File: src/rtl/det_matrix_loader.sv
// det_matrix_loader: buffers an n x n matrix for the determinant engine and holds its result.
// Optional feature macro: DET_LOADER_ERR_EN (reject bad dimension words and raise err).
module det_matrix_loader #(
  parameter int MAX     = 20,
  parameter int DIM_MAX = 3
) (
  input  logic             clk,
  input  logic             reset,
  input  logic             in_valid,
  output logic             in_ready,
  input  logic [MAX-1:0]   in_data,
  output logic             det_reset,
  input  logic [MAX-1:0]   i,
  input  logic [MAX-1:0]   j,
  input  logic             read,
  output logic [MAX-1:0]   read_data,
  input  logic [2*MAX-1:0] write_data,
  input  logic             finish,
  output logic [2*MAX-1:0] result,
  output logic             result_valid,
  input  logic             result_ack
`ifdef DET_LOADER_ERR_EN
  ,
  output logic             err
`endif
);
  localparam int NW    = $clog2(DIM_MAX + 1);
  localparam int DEPTH = DIM_MAX * DIM_MAX;
  localparam int AW    = $clog2(DEPTH);

  typedef enum logic [2:0] {
    S_LOAD_N,
    S_LOAD_ELEM,
    S_HDR,
    S_RUN,
    S_DONE
  } state_t;

  state_t           state_q, state_d;
  logic [NW-1:0]    n_q, n_d;
  logic [NW-1:0]    row_q, row_d;
  logic [NW-1:0]    col_q, col_d;
  logic [2*MAX-1:0] result_q, result_d;
  logic             result_valid_q, result_valid_d;
  logic [MAX-1:0]   mem_q [DEPTH];
  logic             mem_we;
  logic [AW-1:0]    wr_idx, rd_idx;
  logic             xfer, row_last, col_last, i_in, j_in;
  logic [NW-1:0]    dim_word;
  logic             dim_ok;
  logic             unused_read;
`ifdef DET_LOADER_ERR_EN
  logic             err_q, err_d;
`endif

  assign unused_read = read;

  assign in_ready  = (state_q == S_LOAD_N) || (state_q == S_LOAD_ELEM);
  assign det_reset = !((state_q == S_HDR) || (state_q == S_RUN));
  assign xfer      = in_valid && in_ready;
  assign row_last  = (row_q == n_q - NW'(1));
  assign col_last  = (col_q == n_q - NW'(1));
  assign wr_idx    = AW'(row_q) * AW'(DIM_MAX) + AW'(col_q);
  assign i_in      = (i < MAX'(n_q));
  assign j_in      = (j < MAX'(n_q));
  // Only meaningful when i_in && j_in, so the truncated low bits suffice.
  assign rd_idx    = AW'(i[NW-1:0]) * AW'(DIM_MAX) + AW'(j[NW-1:0]);

`ifdef DET_LOADER_ERR_EN
  assign dim_ok   = (in_data != '0) && (in_data <= MAX'(DIM_MAX));
  assign dim_word = NW'(in_data);
`else
  assign dim_ok   = 1'b1;
  always_comb begin
    if (in_data == '0)
      dim_word = NW'(1);
    else if (in_data > MAX'(DIM_MAX))
      dim_word = NW'(DIM_MAX);
    else
      dim_word = NW'(in_data);
  end
`endif

  always_comb begin
    state_d        = state_q;
    n_d            = n_q;
    row_d          = row_q;
    col_d          = col_q;
    result_d       = result_q;
    result_valid_d = result_valid_q;
    mem_we         = 1'b0;
`ifdef DET_LOADER_ERR_EN
    err_d          = err_q;
`endif
    case (state_q)
      S_LOAD_N: begin
        if (xfer) begin
          row_d = '0;
          col_d = '0;
`ifdef DET_LOADER_ERR_EN
          err_d = !dim_ok;
`endif
          if (dim_ok) begin
            n_d     = dim_word;
            state_d = S_LOAD_ELEM;
          end
        end
      end
      S_LOAD_ELEM: begin
        if (xfer) begin
          mem_we = 1'b1;
          if (col_last) begin
            col_d = '0;
            if (row_last)
              state_d = S_HDR;
            else
              row_d = row_q + NW'(1);
          end else begin
            col_d = col_q + NW'(1);
          end
        end
      end
      S_HDR: state_d = S_RUN;
      S_RUN: begin
        if (finish) begin
          result_d       = write_data;
          result_valid_d = 1'b1;
          state_d        = S_DONE;
        end
      end
      S_DONE: begin
        if (result_ack) begin
          result_valid_d = 1'b0;
          state_d        = S_LOAD_N;
        end
      end
      default: state_d = S_LOAD_N;
    endcase
  end

  always_comb begin
    read_data = '0;
    if (state_q == S_HDR)
      read_data = MAX'(n_q);
    else if (state_q == S_RUN && i_in && j_in)
      read_data = mem_q[rd_idx];
  end

  always_ff @(posedge clk or negedge reset) begin
    if (!reset) begin
      state_q        <= S_LOAD_N;
      n_q            <= '0;
      row_q          <= '0;
      col_q          <= '0;
      result_q       <= '0;
      result_valid_q <= 1'b0;
    end else begin
      state_q        <= state_d;
      n_q            <= n_d;
      row_q          <= row_d;
      col_q          <= col_d;
      result_q       <= result_d;
      result_valid_q <= result_valid_d;
    end
  end

  // Matrix storage carries no reset; stale entries are never read outside the n x n window.
  always_ff @(posedge clk) begin
    if (mem_we)
      mem_q[wr_idx] <= in_data;
  end

`ifdef DET_LOADER_ERR_EN
  always_ff @(posedge clk or negedge reset) begin
    if (!reset)
      err_q <= 1'b0;
    else
      err_q <= err_d;
  end
  assign err = err_q;
`endif

  assign result       = result_q;
  assign result_valid = result_valid_q;

endmodule

File: config.mk
export PLATFORM = asap7
export DESIGN_NAME = det_matrix_loader
export DESIGN_NICKNAME = d
export VERILOG_FILES = /design/src/rtl/det_matrix_loader.sv
export SDC_FILE = /design/constraint.sdc
export NUM_CORES = 1
export LEC_CHECK = 0
export BUFFER_PORTS_ARGS = -buffer_cell BUFx2_ASAP7_75t_R
export CORE_UTILIZATION = 55
export CORNER = TC
export DETAILED_ROUTE_END_ITERATION = 16
export GPL_ROUTABILITY_DRIVEN = 0
export PLACE_DENSITY = 0.78
export SYNTH_ARGS = -nofsm -noshare
export SYNTH_HDL_FRONTEND = slang
export SYNTH_SLANG_ARGS = --single-unit
export TNS_END_PERCENT = 20
File: constraint.sdc
# times in ps, capacitances in fF
create_clock -name clk -period 335 [get_ports clk]
set_input_delay 16.75 -clock clk [delete_from_list [all_inputs] [get_ports clk]]
set_output_delay 16.75 -clock clk [all_outputs]
set_load 5 [all_outputs]
File: asap7_excerpts/config.mk
# Excerpt of asap7/config.mk
# A value set with ?= is a default, which the design's own settings replace.
export DONT_USE_CELLS          = *x1p*_ASAP7* *xp*_ASAP7*
export DONT_USE_CELLS          += SDF* ICG*
export PLACE_DENSITY ?= 0.60
export MIN_ROUTING_LAYER       ?= M2
export MIN_CLK_ROUTING_LAYER   ?= M4
export MAX_ROUTING_LAYER       ?= M7
File: asap7_excerpts/tech.lef
# Excerpt of asap7/lef/asap7_tech_1x_201209.lef
LAYER M1
  TYPE ROUTING ;
  DIRECTION VERTICAL ;
  PITCH 0.036 ;
  WIDTH 0.018 ;
END M1
LAYER M2
  TYPE ROUTING ;
  DIRECTION HORIZONTAL ;
  WIDTH 0.018 ;
  PITCH 0.045 0.036 ;
END M2
LAYER M3
  TYPE ROUTING ;
  DIRECTION VERTICAL ;
  PITCH 0.036 ;
  WIDTH 0.018 ;
END M3
LAYER M4
  TYPE ROUTING ;
  DIRECTION HORIZONTAL ;
  PITCH 0.048 ;
  WIDTH 0.024 ;
END M4
LAYER M5
  TYPE ROUTING ;
  DIRECTION VERTICAL ;
  PITCH 0.048 ;
  WIDTH 0.024 ;
END M5
LAYER M6
  TYPE ROUTING ;
  DIRECTION HORIZONTAL ;
  PITCH 0.064 ;
  WIDTH 0.032 ;
END M6
LAYER M7
  TYPE ROUTING ;
  DIRECTION VERTICAL ;
  PITCH 0.064 ;
  WIDTH 0.032 ;
  TYPE ROUTING ;
  DIRECTION VERTICAL ;
END M7
# Excerpt of asap7/lef/asap7sc7p5t_28_R_1x_220121a.lef
SITE asap7sc7p5t
  CLASS CORE ;
  SIZE 0.054 BY 0.270 ;
END asap7sc7p5t
File: asap7_excerpts/setRC.tcl
# Excerpt of asap7/setRC.tcl
# Resistance in kohm and capacitance in fF, per um of wire. Final timing uses extracted values instead.
set_layer_rc -layer M2 -resistance 4.62311E-02 -capacitance 1.84542E-01
set_layer_rc -layer M3 -resistance 3.63251E-02 -capacitance 1.53955E-01
set_layer_rc -layer M4 -resistance 2.03083E-02 -capacitance 1.89434E-01
set_layer_rc -layer M5 -resistance 1.93005E-02 -capacitance 1.71593E-01
set_layer_rc -layer M6 -resistance 1.18619E-02 -capacitance 1.76146E-01
set_layer_rc -layer M7 -resistance 1.25311E-02 -capacitance 1.47030E-01
set_wire_rc -signal -resistance 3.23151E-02 -capacitance 1.73323E-01
set_wire_rc -clock -resistance 5.13971E-02 -capacitance 1.44549E-01
File: asap7_excerpts/cells.lib
/* An excerpt, not the whole library; the values are those that the flow read. Cells: for some kinds
   of gate, the type with the most total area after synthesis of the first run. It also covers part
   of the worst setup path after synthesis of the first run. Delay tables are given for some arcs of
   that path. Units and nominal conditions, the same in each file, are given once. Everything else
   is left out. */
/* asap7/lib/NLDM/asap7sc7p5t_AO_RVT_TT_nldm_211120.lib.gz */
library (asap7sc7p5t_AO_RVT_TT_nldm_211120) {
  delay_model : table_lookup;
  capacitive_load_unit (1,ff);
  leakage_power_unit : "1pW";
  time_unit : "1ps";
  voltage_unit : "1V";
  nom_temperature : 25;
  nom_voltage : 0.7;
  operating_conditions (PVT_0P7V_25C) {
    process : 1;
    temperature : 25;
    voltage : 0.7;
  }
  cell (AO21x1_ASAP7_75t_R) {
    area : 0.08748;
    leakage_power () {
      value : 121.333;
    }
    pin (Y) {
      direction : output;
      function : "(A1 * A2) + (B)";
      max_capacitance : 46.08;
    }
    pin (A1) {
      direction : input;
      capacitance : 0.556025;
    }
    pin (A2) {
      direction : input;
      capacitance : 0.57002;
    }
    pin (B) {
      direction : input;
      capacitance : 0.570737;
    }
  }
}
/* asap7/lib/NLDM/asap7sc7p5t_INVBUF_RVT_TT_nldm_220122.lib.gz */
library (asap7sc7p5t_INVBUF_RVT_TT_nldm_211120) {
  lu_table_template (delay_template_7x7_x1) {
    variable_1 : input_net_transition;
    variable_2 : total_output_net_capacitance;
  }
  cell (BUFx2_ASAP7_75t_R) {
    area : 0.0729;
    pin (Y) {
      direction : output;
      function : "A";
      max_capacitance : 92.16;
      timing () {
        related_pin : "A";
        timing_sense : positive_unate;
        timing_type : combinational;
        cell_rise (delay_template_7x7_x1) {
          index_1 ("5, 10, 20, 40, 80, 160, 320");
          index_2 ("1.44, 2.88, 5.76, 11.52, 23.04, 46.08, 92.16");
          values ( \
            "17.1391, 20.4947, 26.5415, 38.1179, 60.9729, 106.576, 197.685", \
            "18.9382, 22.2233, 28.3809, 39.8884, 62.7182, 108.327, 199.436", \
            "22.2077, 25.515, 31.5351, 43.0399, 65.9169, 111.526, 202.637", \
            "27.6291, 31.04, 37.1229, 48.6769, 71.4952, 117.088, 208.215", \
            "34.9755, 38.488, 44.615, 56.2311, 79.1033, 124.755, 215.846", \
            "44.65, 48.4698, 54.6971, 66.3408, 89.2373, 135.164, 226.117", \
            "56.8816, 61.3067, 67.9985, 79.7046, 102.412, 148.057, 239.265" \
          );
        }
      }
    }
    pin (A) {
      direction : input;
      capacitance : 0.534279;
    }
  }
}
/* asap7/lib/NLDM/asap7sc7p5t_OA_RVT_TT_nldm_211120.lib.gz */
library (asap7sc7p5t_OA_RVT_TT_nldm_211120) {
  cell (OA21x2_ASAP7_75t_R) {
    area : 0.10206;
    leakage_power () {
      value : 177.822;
    }
    pin (Y) {
      direction : output;
      function : "(A1 * B) + (A2 * B)";
      max_capacitance : 92.16;
    }
    pin (A1) {
      direction : input;
      capacitance : 0.554684;
    }
    pin (A2) {
      direction : input;
      capacitance : 0.584891;
    }
    pin (B) {
      direction : input;
      capacitance : 0.572654;
    }
  }
}
/* asap7/lib/NLDM/asap7sc7p5t_SEQ_RVT_TT_nldm_220123.lib */
library (asap7sc7p5t_SEQ_RVT_TT_nldm_220123) {
  cell (DFFHQNx1_ASAP7_75t_R) {
    area : 0.2916;
    leakage_power () {
      value : 229.737;
    }
    pin (QN) {
      direction : output;
      function : "IQN";
      max_capacitance : 46.08;
    }
    pin (CLK) {
      direction : input;
      capacitance : 0.474736;
    }
    pin (D) {
      direction : input;
      capacitance : 0.558822;
    }
    ff (IQN,IQNN) {
      clocked_on : "CLK";
      next_state : "!D";
    }
  }
}
/* asap7/lib/NLDM/asap7sc7p5t_SIMPLE_RVT_TT_nldm_211120.lib.gz */
library (asap7sc7p5t_SIMPLE_RVT_TT_nldm_211120) {
  lu_table_template (delay_template_7x7_x1) {
    variable_1 : input_net_transition;
    variable_2 : total_output_net_capacitance;
  }
  cell (NAND2x1_ASAP7_75t_R) {
    area : 0.08748;
    pin (Y) {
      direction : output;
      function : "(!A) + (!B)";
      max_capacitance : 46.08;
      timing () {
        related_pin : "B";
        timing_sense : negative_unate;
        timing_type : combinational;
        cell_rise (delay_template_7x7_x1) {
          index_1 ("5, 10, 20, 40, 80, 160, 320");
          index_2 ("0.72, 1.44, 2.88, 5.76, 11.52, 23.04, 46.08");
          values ( \
            "8.419, 11.4826, 17.3441, 28.825, 51.5979, 97.0323, 187.847", \
            "10.162, 13.1686, 19.0423, 30.5922, 53.3917, 98.8044, 189.635", \
            "13.3084, 16.7799, 22.6515, 34.1504, 57.0868, 102.469, 193.251", \
            "17.7759, 22.5123, 29.8862, 41.8162, 64.6018, 110.272, 200.694", \
            "24.1527, 30.6965, 40.686, 55.8825, 79.3889, 124.63, 215.237", \
            "33.4962, 42.2914, 56.0224, 77.1194, 108.249, 155.287, 246.146", \
            "47.5216, 58.9688, 78.0247, 106.629, 149.89, 212.137, 307.112" \
          );
        }
      }
    }
    pin (A) {
      direction : input;
      capacitance : 0.990183;
    }
    pin (B) {
      direction : input;
      capacitance : 0.990331;
    }
  }
}
After elaboration in Yosys (flattened, before gate mapping)
Memory sizes are Yosys's and may differ from the RTL's.
Index checks and enable logic that the tools add are counted.
{"block": "totals", "register_bits": 50, "ram_bits": 180, "in_bits": 106, "out_inout_bits": 63, "memories": 1}
{"block": "classes", "n_addsub": 5, "n_mul": 2, "magnitude_cmp": 3, "n_eq_ne": 13, "n_mux": 26, "n_reduce_logical": 16}
{"memory": "mem_q", "words": 9, "width": 20, "rd": 1, "rd_ports_with_merged_regs": 0, "write_ports": 1, "line_no": "45", "text": "logic [MAX-1:0] mem_q [DEPTH];"}
{"op": "$lt 20x2->1", "count": 2}
{"op": "$mux 20", "count": 2}
{"op": "$gt 20x2->1 const B", "count": 1}
{"op": "$logic_not 20->1", "count": 1}
{"op": "$mux 3", "count": 6}
{"op": "$mux 2", "count": 8}
{"op": "$pmux 3 s5", "count": 1}
{"op": "$ne 2x2->1 const B", "count": 7}
{"op": "$add 4x2->4", "count": 2}
{"op": "$mul 2x2->4 const B", "count": 2}
{"op": "$pmux 2 s2", "count": 2}
{"op": "$eq 3x2->1 const B", "count": 2}
{"op": "$mux 1", "count": 6}
{"op": "$reduce_and 3->1", "count": 2}
{"op": "$reduce_and 6->1", "count": 1}
{"op": "$reduce_and 5->1", "count": 1}
{"op": "$add 2x1->2 const B", "count": 2}
{"op": "$eq 2x2->1", "count": 2}
{"op": "$reduce_and 2->1", "count": 2}
{"op": "$reduce_bool 2->1", "count": 2}
{"op": "$eq 3x1->1 const B", "count": 1}
{"op": "$eq 3x3->1 const B", "count": 1}
{"op": "$logic_and 1x1->1", "count": 3}
{"op": "$logic_not 3->1", "count": 1}
{"op": "4 further kinds", "count": 5}

Depth between registers and ports, before layout
Gate-level depths: netlist of the first run.
{"block": "depth", "ltp_word": 7, "depth_mapped": 9, "ltp_nobuf": 5}

Least setup slack after synthesis of the first run
Ideal clock, no wire load.
{"block": "synth_path", "path_kind": "register -> register", "startpoint": "register state_q[1]", "endpoint": "memory mem_q[4][0]", "setup_ps": 18.2, "t_arrival_ps": 255.0, "required_ps": 316.8, "path_slack_ps": 61.8, "stages_incl_launch_ff": 8, "n_path_buf": 2, "cell_sequence": "DFFASRHQNx1 BUFx2 NAND2x1 OR3x1 OR4x1 BUFx2 NAND2x1 OA21x2"}
{"block": "synth_between", "elab_chain_cells": 7, "elab_cells_between_ends": 8, "cone_classes": "1 x eq/ne; 4 x mux; 3 x reduce/logical"}
{"element": "start: declaration", "line_no": "39", "text": "state_t state_q, state_d;"}
{"element": "start signal: assignment", "line_no": "158", "text": "state_q <= state_d;"}
{"element": "$eq 3x1->1 / $logic_not 3->1 (equally long branches)", "line_no": "58, 95"}
{"element": "$logic_or 1x1->1", "line_no": "58", "text": "assign in_ready = (state_q == S_LOAD_N) || (state_q == S_LOAD_ELEM);"}
{"element": "$logic_and 1x1->1", "line_no": "60", "text": "assign xfer = in_valid && in_ready;"}
{"element": "$mux 1", "line_no": "110", "text": "if (xfer) begin"}
{"element": "$mux 1 *", "line_no": "95", "text": "case (state_q)"}
{"element": "$mux 1 *", "line_no": "169", "text": "if (mem_we)"}
{"element": "$mux 1 (not written as such) *", "line_no": "170", "text": "mem_q[wr_idx] <= in_data;"}
{"element": "end: declaration", "line_no": "45"}
Mark *: on every way between the ends. The rest lies on a longest branch, timed or not.

Final worst setup path of the first run
{"block": "layout_path", "startpoint": "register n_q[1]", "endpoint": "output read_data[9]"}
{"block": "layout_between", "elab_chain_cells": 5, "elab_cells_between_ends": 6, "cone_classes": "2 x order compare; 2 x mux; 2 x reduce/logical"}
{"element": "start: declaration", "line_no": "40", "text": "logic [NW-1:0] n_q, n_d;"}
{"element": "start signal: assignment", "line_no": "159", "text": "n_q <= n_d;"}
{"element": "$lt 20x2->1", "line_no": "64", "text": "assign i_in = (i < MAX'(n_q));"}
{"element": "$logic_and 1x1->1", "line_no": "145", "text": "else if (state_q == S_RUN && i_in && j_in)"}
{"element": "$logic_and 1x1->1 *", "line_no": "145"}
{"element": "$mux 20 *", "line_no": "145"}
{"element": "$mux 20 *", "line_no": "143", "text": "if (state_q == S_HDR)"}
{"element": "end: declaration", "line_no": "16", "text": "output logic [MAX-1:0] read_data,"}
Marks and branches as above.

Cells and area after synthesis of the first run, for the excerpt's cell types
{"cell_type": "DFFHQNx1", "count": 180, "area_um2": 52.488}
{"cell_type": "OA21x2", "count": 148, "area_um2": 15.105}
{"cell_type": "AO21x1", "count": 132, "area_um2": 11.547}
{"cell_type": "NAND2x1", "count": 130, "area_um2": 11.372}
{"cell_type": "BUFx2", "count": 113, "area_um2": 8.238}
{"cell_type": "other types (35)", "count": 581, "area_um2": 72.361}
{"cell_type": "total", "count": 1284, "area_um2": 171.111}

Cell delays on the worst setup path before layout of the first run
Ideal clock, no wire load.
{"block": "synth_launch", "path_kind": "register -> register", "launch_clock_arrival_ps": 0.0}
{"cell_type": "DFFASRHQNx1", "pins": "CLK -> QN", "edges": "rise -> rise", "input_slew_ps": 0.0, "fanout": 1, "load_fF": 0.53, "arc_delay_ps": 48.2, "t_out_ps": 48.2}
{"cell_type": "BUFx2", "pins": "A -> Y", "edges": "rise -> rise", "input_slew_ps": 17.2, "fanout": 10, "load_fF": 5.89, "arc_delay_ps": 30.9, "t_out_ps": 79.1}
{"cell_type": "NAND2x1", "pins": "A -> Y", "edges": "rise -> fall", "input_slew_ps": 29.5, "fanout": 2, "load_fF": 1.12, "arc_delay_ps": 13.4, "t_out_ps": 92.6}
{"cell_type": "OR3x1", "pins": "C -> Y", "edges": "fall -> fall", "input_slew_ps": 13.1, "fanout": 4, "load_fF": 2.26, "arc_delay_ps": 36.7, "t_out_ps": 129.2}
{"cell_type": "OR4x1", "pins": "C -> Y", "edges": "fall -> fall", "input_slew_ps": 22.4, "fanout": 4, "load_fF": 2.14, "arc_delay_ps": 46.8, "t_out_ps": 176.0}
{"cell_type": "BUFx2", "pins": "A -> Y", "edges": "fall -> fall", "input_slew_ps": 23.8, "fanout": 10, "load_fF": 9.93, "arc_delay_ps": 40.4, "t_out_ps": 216.4}
{"cell_type": "NAND2x1", "pins": "B -> Y", "edges": "fall -> rise", "input_slew_ps": 37.4, "fanout": 1, "load_fF": 0.57, "arc_delay_ps": 16.3, "t_out_ps": 232.6}
{"cell_type": "OA21x2", "pins": "B -> Y", "edges": "rise -> rise", "input_slew_ps": 17.1, "fanout": 1, "load_fF": 0.56, "arc_delay_ps": 22.3, "t_out_ps": 255.0}
{"block": "synth_capture", "t_arrival_ps": 255.0, "required_ps": 316.8, "path_slack_ps": 61.8}

==> metrics.txt, run 1 <==
outcome=finished with violations; failing checks=hold timing, setup timing; global-route wire length before repair=between 6 and 7 mm; diode count=0; Setup crit end kind=output pin; Reg-to-Reg Start=state_q[0]$_DFFE_PN0P_; Yosys top cell area share=a little under a third; M4 wire length=545 µm; synthesized instance count=around 1.3k; post-route minimum period=about 390 ps; clk sinks=230; Setup-failing EPs final=20; Hold Fails Final Rpt=3; Arr. time, crit path=approximately 370 ps; Fin Clk Skew=between 6 and 7 ps; Crit. Startpoint=n_q[1]$_DFFE_PN0P_; First-pass DRT Iterations=4; area share of fa/ha/maj cells after synthesis=under 10%; r2r setup slk=between 3 and 4 ps; DR iter-0 viols=roughly 310; Worst-path clk slew=between 15 and 20 ps; fmax=between 2 and 3 GHz; Worst Tran Pin Value=between 200 and 250 ps; max-cap violations=0; Pleak=approximately 180 nW; synth top area cells=DFFHQNx1 (31%), DFFASRHQNx1 (11%), OA21x2 (8.8%), AO21x1 (6.7%), NAND2x1 (6.6%); share of layout cells above drive strength 1=between 40% and 50%; Die ar.=a little under 400 µm²; largest family of logic cells by synthesized area=compound AO/OA/AOI/OAI gates; final antenna-violating net count=0; simple logic cell fraction of the synthesized area=a little under a fifth; FFs w/ async S/R, synth=a little over a fifth; cts bufs inserted=27; Core ar.=about 310 µm²; VDD IR max=about 0.0048 V; RSZ-0062 raised after global routing=true; I/O Buffers=about 170; Root Driver=BUFx4; HPWL Detailed=~2.5 mm; CP startpoint kind=flip-flop; prevailing post-synth register cell=DFFHQNx1; Die Ht=slightly below 20 µm; vias=13.83k; Routed wire per std cell=about 2.3 µm; area delta synth->final=24.11%; fin util=68.74%; H-tree depth=1; synth warn=1; FF+latch count, synth=230; wire length on M2=about 1.5 mm; multi-input logic area=~84 µm²; Critical Path Fanout Max=20; die width=between 15 and 20 µm; CTS tree=built; GRT overflow=0; vias in the first global route=12.58k; Worst slew margin=between 20% and 30%; Hold Slack=-1.489 ps; post-synth cell types=40; worst hold path class=in -> async; Setup WS post-layout=-56.51 ps; dpl cell area=about 190 µm²; M3 Wirelength=between 2 and 2.5 mm; Detailed Route WL=4.261 mm; Final period util=116.9%; final net count=1,824; Mapped Avg Cell Area=between 0.1 and 0.15 µm²; XOR/XNOR Fraction of Synth Area=less than 1%; sequential share of the synthesized area=around two fifths; Via density=between 7 and 8; top cell type by total area after synthesis=DFFHQNx1; max-slew violation count=0; filler cell count=1,370; largest net degree at the start of global routing=between 80 and 90; Clk Latency, worst-skew pair=around 98 ps; design area=~210 µm²; Overall Global Routing Usage=a little over an eighth; Rows=65; Compound-Gate Fraction of Synth Area=between 20% and 30%; FF+latch area=71.44 µm²; Pwr Density=~19,000 nW/µm²; critical path required time=318 ps; mapped cell area=approximately 170 µm²; Residual DRC=0; critical path class=reg -> out; I/O pins=about 170; starting density of the core=about 55%; CTS max path bufs=3
## power by group
| part | internal [mW] | switching (mW) | total, mW |
|---|---|---|---|
| clock network | 0.346 | 0.293 | 0.640 |
| logic | 0.885 | 0.763 | 1.65 |
| registers | 1.49 | 0.293 | 1.78 |
| total | 2.72 | 1.35 | 4.07 |
## critical path, cell delays in order (launching register included)
cell         delay [ps]
DFFASRHQNx1          70
OA22x2               34
OR3x1                36
NOR3x1               19
BUFx6f               27
OA211x2              31
OA31x2               31
BUFx6f               21
## synth_stat cells (6+ instances only)
cell type      n
OA21x2       148
OR3x1         18
MAJx2         17
AND3x1        13
AND4x1        11
AND5x1         7
NOR2x1       127
AO221x1        6
INVx1        140
DFFHQNx1     180
OR4x1         29
OA31x2        35
BUFx2        113
AO32x1         6
AOI221x1      19
NAND2x1      130
DFFASRHQNx1   50
AO21x1       132
OA211x2       54
## cell usage in the layout (no fill, tap or decap), drive strengths merged, types with 7 or more instances in the layout
master,synthesis,layout
BUF,120,523
DFFHQN,180,180
OA21,148,148
INV,140,142
AO21,132,132
NAND2,130,130
NOR2,127,127
OA211,54,54
DFFASRHQN,50,50
TIEHI,1,50
OA31,35,35
OR4,29,29
AOI221,19,19
OR3,18,18
MAJ,17,17
AND3,13,13
AND4,11,11
AND5,7,7
## layer usage
metal | GRT usage (%) | part of all wire (%) | vias up
M7 | 0 | 0 | -
M6 | 0 | 0 | 0
M5 | 3.159 | 3.7 | 0
M4 | 2.942 | 13 | 160
M3 | 27.30 | 49 | 1054
M2 | 30.40 | 34 | 7438
M1 | - | - | 5182
## through the flow
stage / hold slack (ps) / std cells / worst slack [ps] / setup TNS [ps] / total power [mW]
floorplan: -4.413 / 1333 / 61.82 / 0 / 3.013
global placement: 41.55 / 1564 / 21.43 / 0 / 3.218
detailed placement: 41.74 / 1564 / 21.67 / 0 / 3.236
CTS: 1.296 / 1867 / -56.41 / -1021 / 4.017
global route: 2.061 / 1868 / -68.24 / -1297 / 4.180
finish: -1.489 / 1868 / -56.51 / -1058 / 4.069
## path summary, 6_finish.rpt
check,depth (start not counted),end
hold reg to reg,1,mem_q[5][19]$_DFFE_PP_
setup / recovery,7,read_data[9]
min in group clk,6,result[32]$_DFFE_PN0P_
hold / removal,4,result[30]$_DFFE_PN0P_
setup reg to reg,8,mem_q[5][8]$_DFFE_PP_
max in group asynchronous,4,col_q[0]$_DFFE_PN0P_
## timing repair
| action | in CTS | in global routing |
|---|---|---|
| gates cloned | 0 | 0 |
| resized for setup | 62 | 7 |
| pin swaps | 2 | 3 |
| hold endpoints to repair | 280 | 1 |
| endpoints found under the setup margin | 20 | 29 |
| setup buffers | 1 | 0 |
| hold buffers | 253 | 1 |
## logic make-up after synthesis
kind of cell,after synthesis
compound gates,420
simple gates,351
buf+inv,260
flops,230
fa+ha+maj,17
xor+xnor,5
other cells,1
## area by class of cell
class / count / share of cell area [%]
Timing Repair Buffer: 476 / 17.83
Multi-Input combinational cell: 793 / 39.72
Clock buffer: 47 / 3.048
Clock inverter: 2 / 0.05492
Tie cell: 50 / 1.030
Sequential cell: 230 / 33.64
Inverter: 140 / 2.890
Tap cell: 130 / 1.785
## registers in the layout (all words and copies together), names as in the netlist
name / flops
row_q: 2
result: 40
col_q: 2
n_q: 2
mem_q: 180
state_q: 3
result_valid: 1
(Power assumes the default switching activity.)
==> run 2: changes to the inputs <==
--- a/config.mk
+++ b/config.mk
@@ -11,6 +11,7 @@
 export DETAILED_ROUTE_END_ITERATION = 16
 export GPL_ROUTABILITY_DRIVEN = 0
 export PLACE_DENSITY = 0.78
+export SETUP_SLACK_MARGIN = 10.0
 export SYNTH_ARGS = -nofsm -noshare
 export SYNTH_HDL_FRONTEND = slang
 export SYNTH_SLANG_ARGS = --single-unit
==> run 2 against run 1 <==
The run ends with setup timing unresolved. Via count increased by 0.14%. Cell area increased by 0.14%. Combinational power about the same. Critical path type unchanged. Maximum frequency decreased by 0.51%. Die area unchanged. Critical path depth unchanged. Global-route usage unchanged. Routed wire length increased by 0.14%. Count of clock-buffer cells in the layout unchanged. Sequential power about the same. First-iteration DRC count increased by 7.2%. Largest power group unchanged. Highest routed layer unchanged. Register-to-register slack improved by 4 ps.
==> metrics.txt, run 2 (synthesis results as in run 1) <==
post-route minimum period=393.5 ps (was 391.5 ps); Detailed Route WL=4.267 mm (was 4.261 mm); I/O Buffers=167 (unchanged); filler cell count=1,365 (was 1,370); Pleak=178.1 nW (was 177.7 nW); final net count=1,824 (unchanged); global-route wire length before repair=6.572 mm (unchanged); Via density=7.416 (was 7.406); critical path required time=318 ps (about the same); CTS max path bufs=3 (unchanged); Slowest cell on crit path=DFFASRHQNx1 (unchanged); Worst Tran Pin Value=237.8 ps (was 240.2 ps); max reg flops=180 (unchanged); CTS tree=built (unchanged); most frequent CP cell=BUFx6f (unchanged); Die ar.=385.7 µm² (unchanged); Hold Fails Final Rpt=0 (was 3); Reg-to-Reg Start=state_q[0]$_DFFE_PN0P_ (unchanged); Worst slew margin=25.68% (was 24.94%); Residual DRC=0 (unchanged); final antenna-violating net count=0 (unchanged); GRT overflow=0 (unchanged); Overall Global Routing Usage=13.15% (unchanged); VDD IR max=0.004737 V (was 0.004765 V); Rows=65 (unchanged); Setup-failing EPs final=20 (unchanged); diode count=0 (unchanged); max-slew violation count=0 (unchanged); Root Driver=BUFx4 (unchanged); Critical Path Fanout Max=20 (unchanged); Die Ht=19.64 µm (unchanged); Arr. time, crit path=377 ps (was 375 ps); most common cell after layout, fill and taps aside=BUFx2 (unchanged); largest net degree at the start of global routing=82 (unchanged); Largest Register=mem_q (unchanged); commonest non-fill, non-tap cells in the layout=BUFx2 (409), DFFHQNx1 (180), OA21x2 (148), INVx1 (138), AO21x1 (131) (was BUFx2 (409), DFFHQNx1 (180), OA21x2 (148), INVx1 (140), AO21x1 (131)); Setup crit end kind=output pin (unchanged); Hold Slack=1.116 ps (was -1.489 ps); Setup WS pre-CTS=21.67 ps (unchanged); cts bufs inserted=27 (unchanged); H-tree depth=1 (unchanged); starting density of the core=55.38% (unchanged); HPWL Detailed=2.456 mm (unchanged); Core ar.=309.0 µm² (unchanged); CP cell instances=OA22x2 > OR3x1 > NOR3x1 > BUFx6f > OA211x2 > OA31x2 > BUFx6f (unchanged); DR iter-0 viols=328 (was 306); Final period util=117.5% (was 116.9%); R2R Path End=mem_q[5][8]$_DFFE_PP_ (unchanged); Fin Clk Skew=6.516 ps (was 6.718 ps); max-cap violations=0 (unchanged); Worst-path clk slew=18 ps (was 17 ps); CP startpoint kind=flip-flop (unchanged); r2r setup slk=8 ps (was 4 ps); share of layout cells above drive strength 1=46.20% (was 46.03%); R2R depth=8 (unchanged); Setup WS post-layout=-58.50 ps (was -56.51 ps); Routed wire per std cell=2.284 µm (was 2.281 µm); Pwr Density=19,150 nW/µm² (was 19,160 nW/µm²); area delta synth->final=24.29% (was 24.11%); Clk Latency, worst-skew pair=98 ps (about the same); I/O pins=169 (unchanged); First-pass DRT Iterations=4 (unchanged); clk sinks=230 (unchanged); outcome=finished with violations (unchanged); failing checks=setup timing (was hold timing, setup timing); worst hold path class=in -> async (unchanged); fmax=2.541 GHz (was 2.554 GHz); slowest stage delay, CP=70 ps (about the same); critical path class=reg -> out (unchanged); die width=19.64 µm (unchanged); vias in the first global route=12.58k (unchanged); RSZ-0062 raised after global routing=true (unchanged); vias=13.85k (was 13.83k)
[run 2: routing by layer]
metal  vias up  global-route usage [%]  wire, µm
M1        5182                       -         -
M7           -                       0         0
M4         162                   2.942       548
M6           0                       0         0
M2        7427                   30.40      1467
M5           0                   3.159       163
M3        1082                   27.30      2087
[run 2: worst max-delay path by stage]
stage                           startpoint                    end  slack (ps)
finish                  n_q[1]$_DFFE_PN0P_           read_data[3]         -58
global route            n_q[1]$_DFFE_PN0P_           read_data[5]         -68
CTS                     n_q[1]$_DFFE_PN0P_           read_data[8]         -56
detailed placement                    i[1]           read_data[8]          22
global placement                      i[1]           read_data[0]          21
floorplan           state_q[1]$_DFFE_PN0P_  mem_q[4][0]$_DFFE_PP_          62
[run 2: repair_timing]
action                                 in CTS  in global routing
pin swaps                                   2                  3
setup endpoints to repair                  20                 65
gates resized for setup                    62                 13
endpoints found under the hold margin     280                  1
hold buffers                              253                  1
setup buffers                               1                  0
[run 2: per-stage QoR]
stage | utilization, % | cell area (µm²) | instances | TNS (ps) | total power, mW
floorplan | - | 173.3 | 1333 | 0 | 3.013
global placement | 60.04 | 185.5 | 1564 | 0 | 3.218
detailed placement | 60.04 | 185.5 | 1564 | 0 | 3.236
CTS | 68.65 | 212.1 | 1867 | -1021 | 4.017
global route | 68.84 | 212.7 | 1868 | -1298 | 4.184
finish | 68.84 | 212.7 | 1868 | -1092 | 4.072
[run 2: worst max-delay path: cells and delay by family, from the launching register on]
family                 cells  cell delay, ps
AND/OR/NAND/NOR            2              56
flip-flops                 1              70
AO/OA/AOI/OAI              3              97
buffers and inverters      2              47
[run 2: layout make-up]
cell class	instances	area [µm²]	share of cell area [%]
Timing Repair Buffer	476	37.95	17.84
Multi-Input combinational cell	793	84.53	39.75
Clock inverter	2	0.1166	0.05484
Tap cell	130	3.791	1.782
Sequential cell	230	71.44	33.59
Inverter	140	6.182	2.907
Clock buffer	47	6.474	3.044
Tie cell	50	2.187	1.028
[run 2: power breakdown]
part | leakage (nW) | switching (mW) | internal (mW)
clock network | 8.36 | 0.292 | 0.346
registers | 49.2 | 0.293 | 1.49
logic | 121 | 0.766 | 0.886
total | 178 | 1.35 | 2.72
==> run 3: changes to the inputs <==
--- a/config.mk
+++ b/config.mk
@@ -5,12 +5,16 @@
 export SDC_FILE = /design/constraint.sdc
 export NUM_CORES = 1
 export LEC_CHECK = 0
+export ABC_CLOCK_PERIOD_IN_PS = 335
 export BUFFER_PORTS_ARGS = -buffer_cell BUFx2_ASAP7_75t_R
-export CORE_UTILIZATION = 55
+export CELL_PAD_IN_SITES_DETAIL_PLACEMENT = 1
+export CELL_PAD_IN_SITES_GLOBAL_PLACEMENT = 2
+export CORE_MARGIN = 3
+export CORE_UTILIZATION = 39
 export CORNER = TC
 export DETAILED_ROUTE_END_ITERATION = 16
 export GPL_ROUTABILITY_DRIVEN = 0
-export PLACE_DENSITY = 0.78
+export PLACE_DENSITY_LB_ADDON = 0.1
 export SETUP_SLACK_MARGIN = 10.0
 export SYNTH_ARGS = -nofsm -noshare
 export SYNTH_HDL_FRONTEND = slang
==> run 3 against run 2 <==
The flow still finishes with violations (setup timing). Via count decreased by 1.4%. Combinational power about the same. Register-to-register slack got worse by 20 ps. Global-route usage decreased by 4.7 points. Critical endpoint is now read_data[1]. First-iteration DRC count decreased by 38%. Final cell count increased by 3.7%. Clock skew increased by 2.2 ps. Flip-flop and latch count unchanged. Critical path type unchanged. Routed wire length increased by 25%. Worst setup slack got worse by 12 ps.
==> metrics.txt, run 3 (synthesis results as in run 1) <==
Worst Tran Pin Value=136.9 ps (was 237.8 ps); final antenna-violating net count=0 (unchanged); multi-input logic area=84.32 µm² (was 84.53 µm²); Worst-path clk slew=16 ps (was 18 ps); CP cell instances=OA22x2 > OR3x1 > NOR3x1 > BUFx6f > AO32x1 > OA31x2 > BUFx6f (was OA22x2 > OR3x1 > NOR3x1 > BUFx6f > OA211x2 > OA31x2 > BUFx6f); wire length on M2=2.164 mm (was 1.467 mm); post-route minimum period=405.4 ps (was 393.5 ps); Overall Global Routing Usage=8.455% (was 13.15%); final net count=1,869 (was 1,824); worst hold stages=5; final total power=4.096 mW (was 4.072 mW); RSZ-0062 raised after global routing=true (unchanged); Setup-failing EPs final=25 (was 20); max reg flops=180 (unchanged); M4 wire length=441 µm (was 548 µm); Fin Clk Skew=8.677 ps (was 6.516 ps); clk sinks=230 (unchanged); critical path class=reg -> out (unchanged); M3 Wirelength=2.552 mm (was 2.087 mm); Largest Register=mem_q (unchanged); slowest stage delay, CP=75 ps (was 70 ps); Slowest cell on crit path=DFFASRHQNx1 (unchanged); crit path buf inv count=2 (unchanged); Hold Fails Final Rpt=0 (unchanged); FF+latch area=71.44 µm² (unchanged); HPWL Detailed=3.224 mm (was 2.456 mm); most frequent CP cell=BUFx6f (unchanged); Setup WS post-layout=-70.41 ps (was -58.50 ps); diode count=0 (unchanged); Die Ht=26.95 µm (was 19.64 µm); starting density of the core=39.90% (was 55.38%); VDD IR max=0.005897 V (was 0.004737 V); r2r setup slk=-12 ps (was 8 ps); fmax=2.467 GHz (was 2.541 GHz); First-pass DRT Iterations=4 (unchanged); share of layout cells above drive strength 1=47.51% (was 46.20%); Final period util=121.0% (was 117.5%); Rows=76 (was 65); largest net degree at the start of global routing=64 (was 82); worst hold path class=in -> reg (was in -> async); commonest non-fill, non-tap cells in the layout=BUFx2 (452), DFFHQNx1 (180), OA21x2 (148), INVx1 (139) (was BUFx2 (409), DFFHQNx1 (180), OA21x2 (148), INVx1 (138), AO21x1 (131)); Worst slew margin=57.23% (was 25.68%); TNS Setup=-1324 ps (was -1092 ps); Die ar.=726.1 µm² (was 385.7 µm²); Pwr Density=18,880 nW/µm² (was 19,150 nW/µm²); CTS max path bufs=3 (unchanged); failing checks=setup timing (unchanged); area delta synth->final=26.80% (was 24.29%); DR iter-0 viols=204 (was 328); R2R depth=8 (unchanged); most common cell after layout, fill and taps aside=BUFx2 (unchanged); max-cap violations=0 (unchanged); CP startpoint kind=flip-flop (unchanged); Residual DRC=0 (unchanged); hold worst-path end=mem_q[2][13]$_DFFE_PP_; CTS tree=built (unchanged); Arr. time, crit path=389 ps (was 377 ps); Critical Path Fanout Max=20 (unchanged); Root Driver=BUFx4 (unchanged); GRT overflow=0 (unchanged); outcome=finished with violations (unchanged); vias=13.66k (was 13.85k); Routed wire per std cell=2.747 µm (was 2.284 µm); Setup crit end kind=output pin (unchanged); vias in the first global route=12.72k (was 12.58k); max-slew violation count=0 (unchanged); global-route wire length before repair=7.793 mm (was 6.572 mm); die width=26.95 µm (was 19.64 µm); Reg-to-Reg Start=state_q[0]$_DFFE_PN0P_ (unchanged); delay-heaviest family, CP=compound AO/OA/AOI/OAI gates (unchanged); critical path required time=318 ps (about the same); H-tree depth=1 (unchanged); fin util=50.60% (was 68.84%); Pleak=182.5 nW (was 178.1 nW); critical hold path startpoint=in_data[13]; Clk Latency, worst-skew pair=103 ps (was 98 ps); filler cell count=3,003 (was 1,365); Via density=7.053 (was 7.416); I/O Buffers=167 (unchanged); I/O pins=169 (unchanged); R2R Path End=mem_q[1][5]$_DFFE_PP_ (was mem_q[5][8]$_DFFE_PP_); Core ar.=428.8 µm² (was 309.0 µm²); Detailed Route WL=5.320 mm (was 4.267 mm); cts bufs inserted=29 (was 27)
run 3: final cells by class:
cell class | count | area share (%)
Multi-Input combinational cell | 793 | 38.86
Sequential cell | 230 | 32.93
Timing Repair Buffer | 519 | 19.08
Clock buffer | 53 | 3.246
Inverter | 140 | 2.829
Tap cell | 152 | 2.043
Tie cell | 50 | 1.008
run 3: worst min-delay path, cell delays in order:
cell and delay (ps):
BUFx2 15, BUFx2 17, BUFx2 20, BUFx2 29, AO21x1 25
run 3: stage by stage:
step	hold WS (ps)	setup slack, ps	area [µm²]	std cells
final	6.280	-70.41	217.0	1937
after global routing	0.1886	-86.55	217.0	1937
after CTS	0.6149	-74.98	216.7	1936
after detailed placement	41.86	19.34	187.0	1593
after global placement	41.76	21.04	187.0	1593
after floorplan	-4.413	61.82	173.3	1333
run 3: repair_timing:
item,CTS,global route
hold buffers,288,1
resized for setup,60,5
endpoints found under the setup margin,20,36
pin swaps,0,1
hold endpoints to repair,280,1
setup buffers,2,0
run 3: power breakdown:
| part | switching (mW) | leakage (nW) | total (mW) | internal (mW) |
|---|---|---|---|---|
| Clock | 0.297 | 8.92 | 0.670 | 0.373 |
| Combinational | 0.765 | 124 | 1.65 | 0.882 |
| Sequential | 0.290 | 49.2 | 1.78 | 1.49 |
run 3: worst max path at each step:
stage                      startpoint                     to  cells past startpoint
2_1_floorplan  state_q[1]$_DFFE_PN0P_  mem_q[4][0]$_DFFE_PP_                      7
4_1_cts            n_q[1]$_DFFE_PN0P_           read_data[1]                      7
3_3_place_gp   state_q[0]$_DFFE_PN0P_           read_data[8]                      6
6_report           n_q[1]$_DFFE_PN0P_           read_data[1]                      7
3_5_place_dp   state_q[0]$_DFFE_PN0P_           read_data[1]                      6
5_1_grt            n_q[1]$_DFFE_PN0P_           read_data[1]                      7
run 3: per-layer routing:
metal | part of all wire, % | vias up | track usage (%)
M1 | - | 5274 | -
M2 | 41 | 7672 | 18.79
M3 | 48 | 600 | 17.42
M4 | 8.3 | 116 | 2.805
M5 | 3.0 | 0 | 1.857
M6 | 0 | 0 | 0
M7 | 0 | - | 0
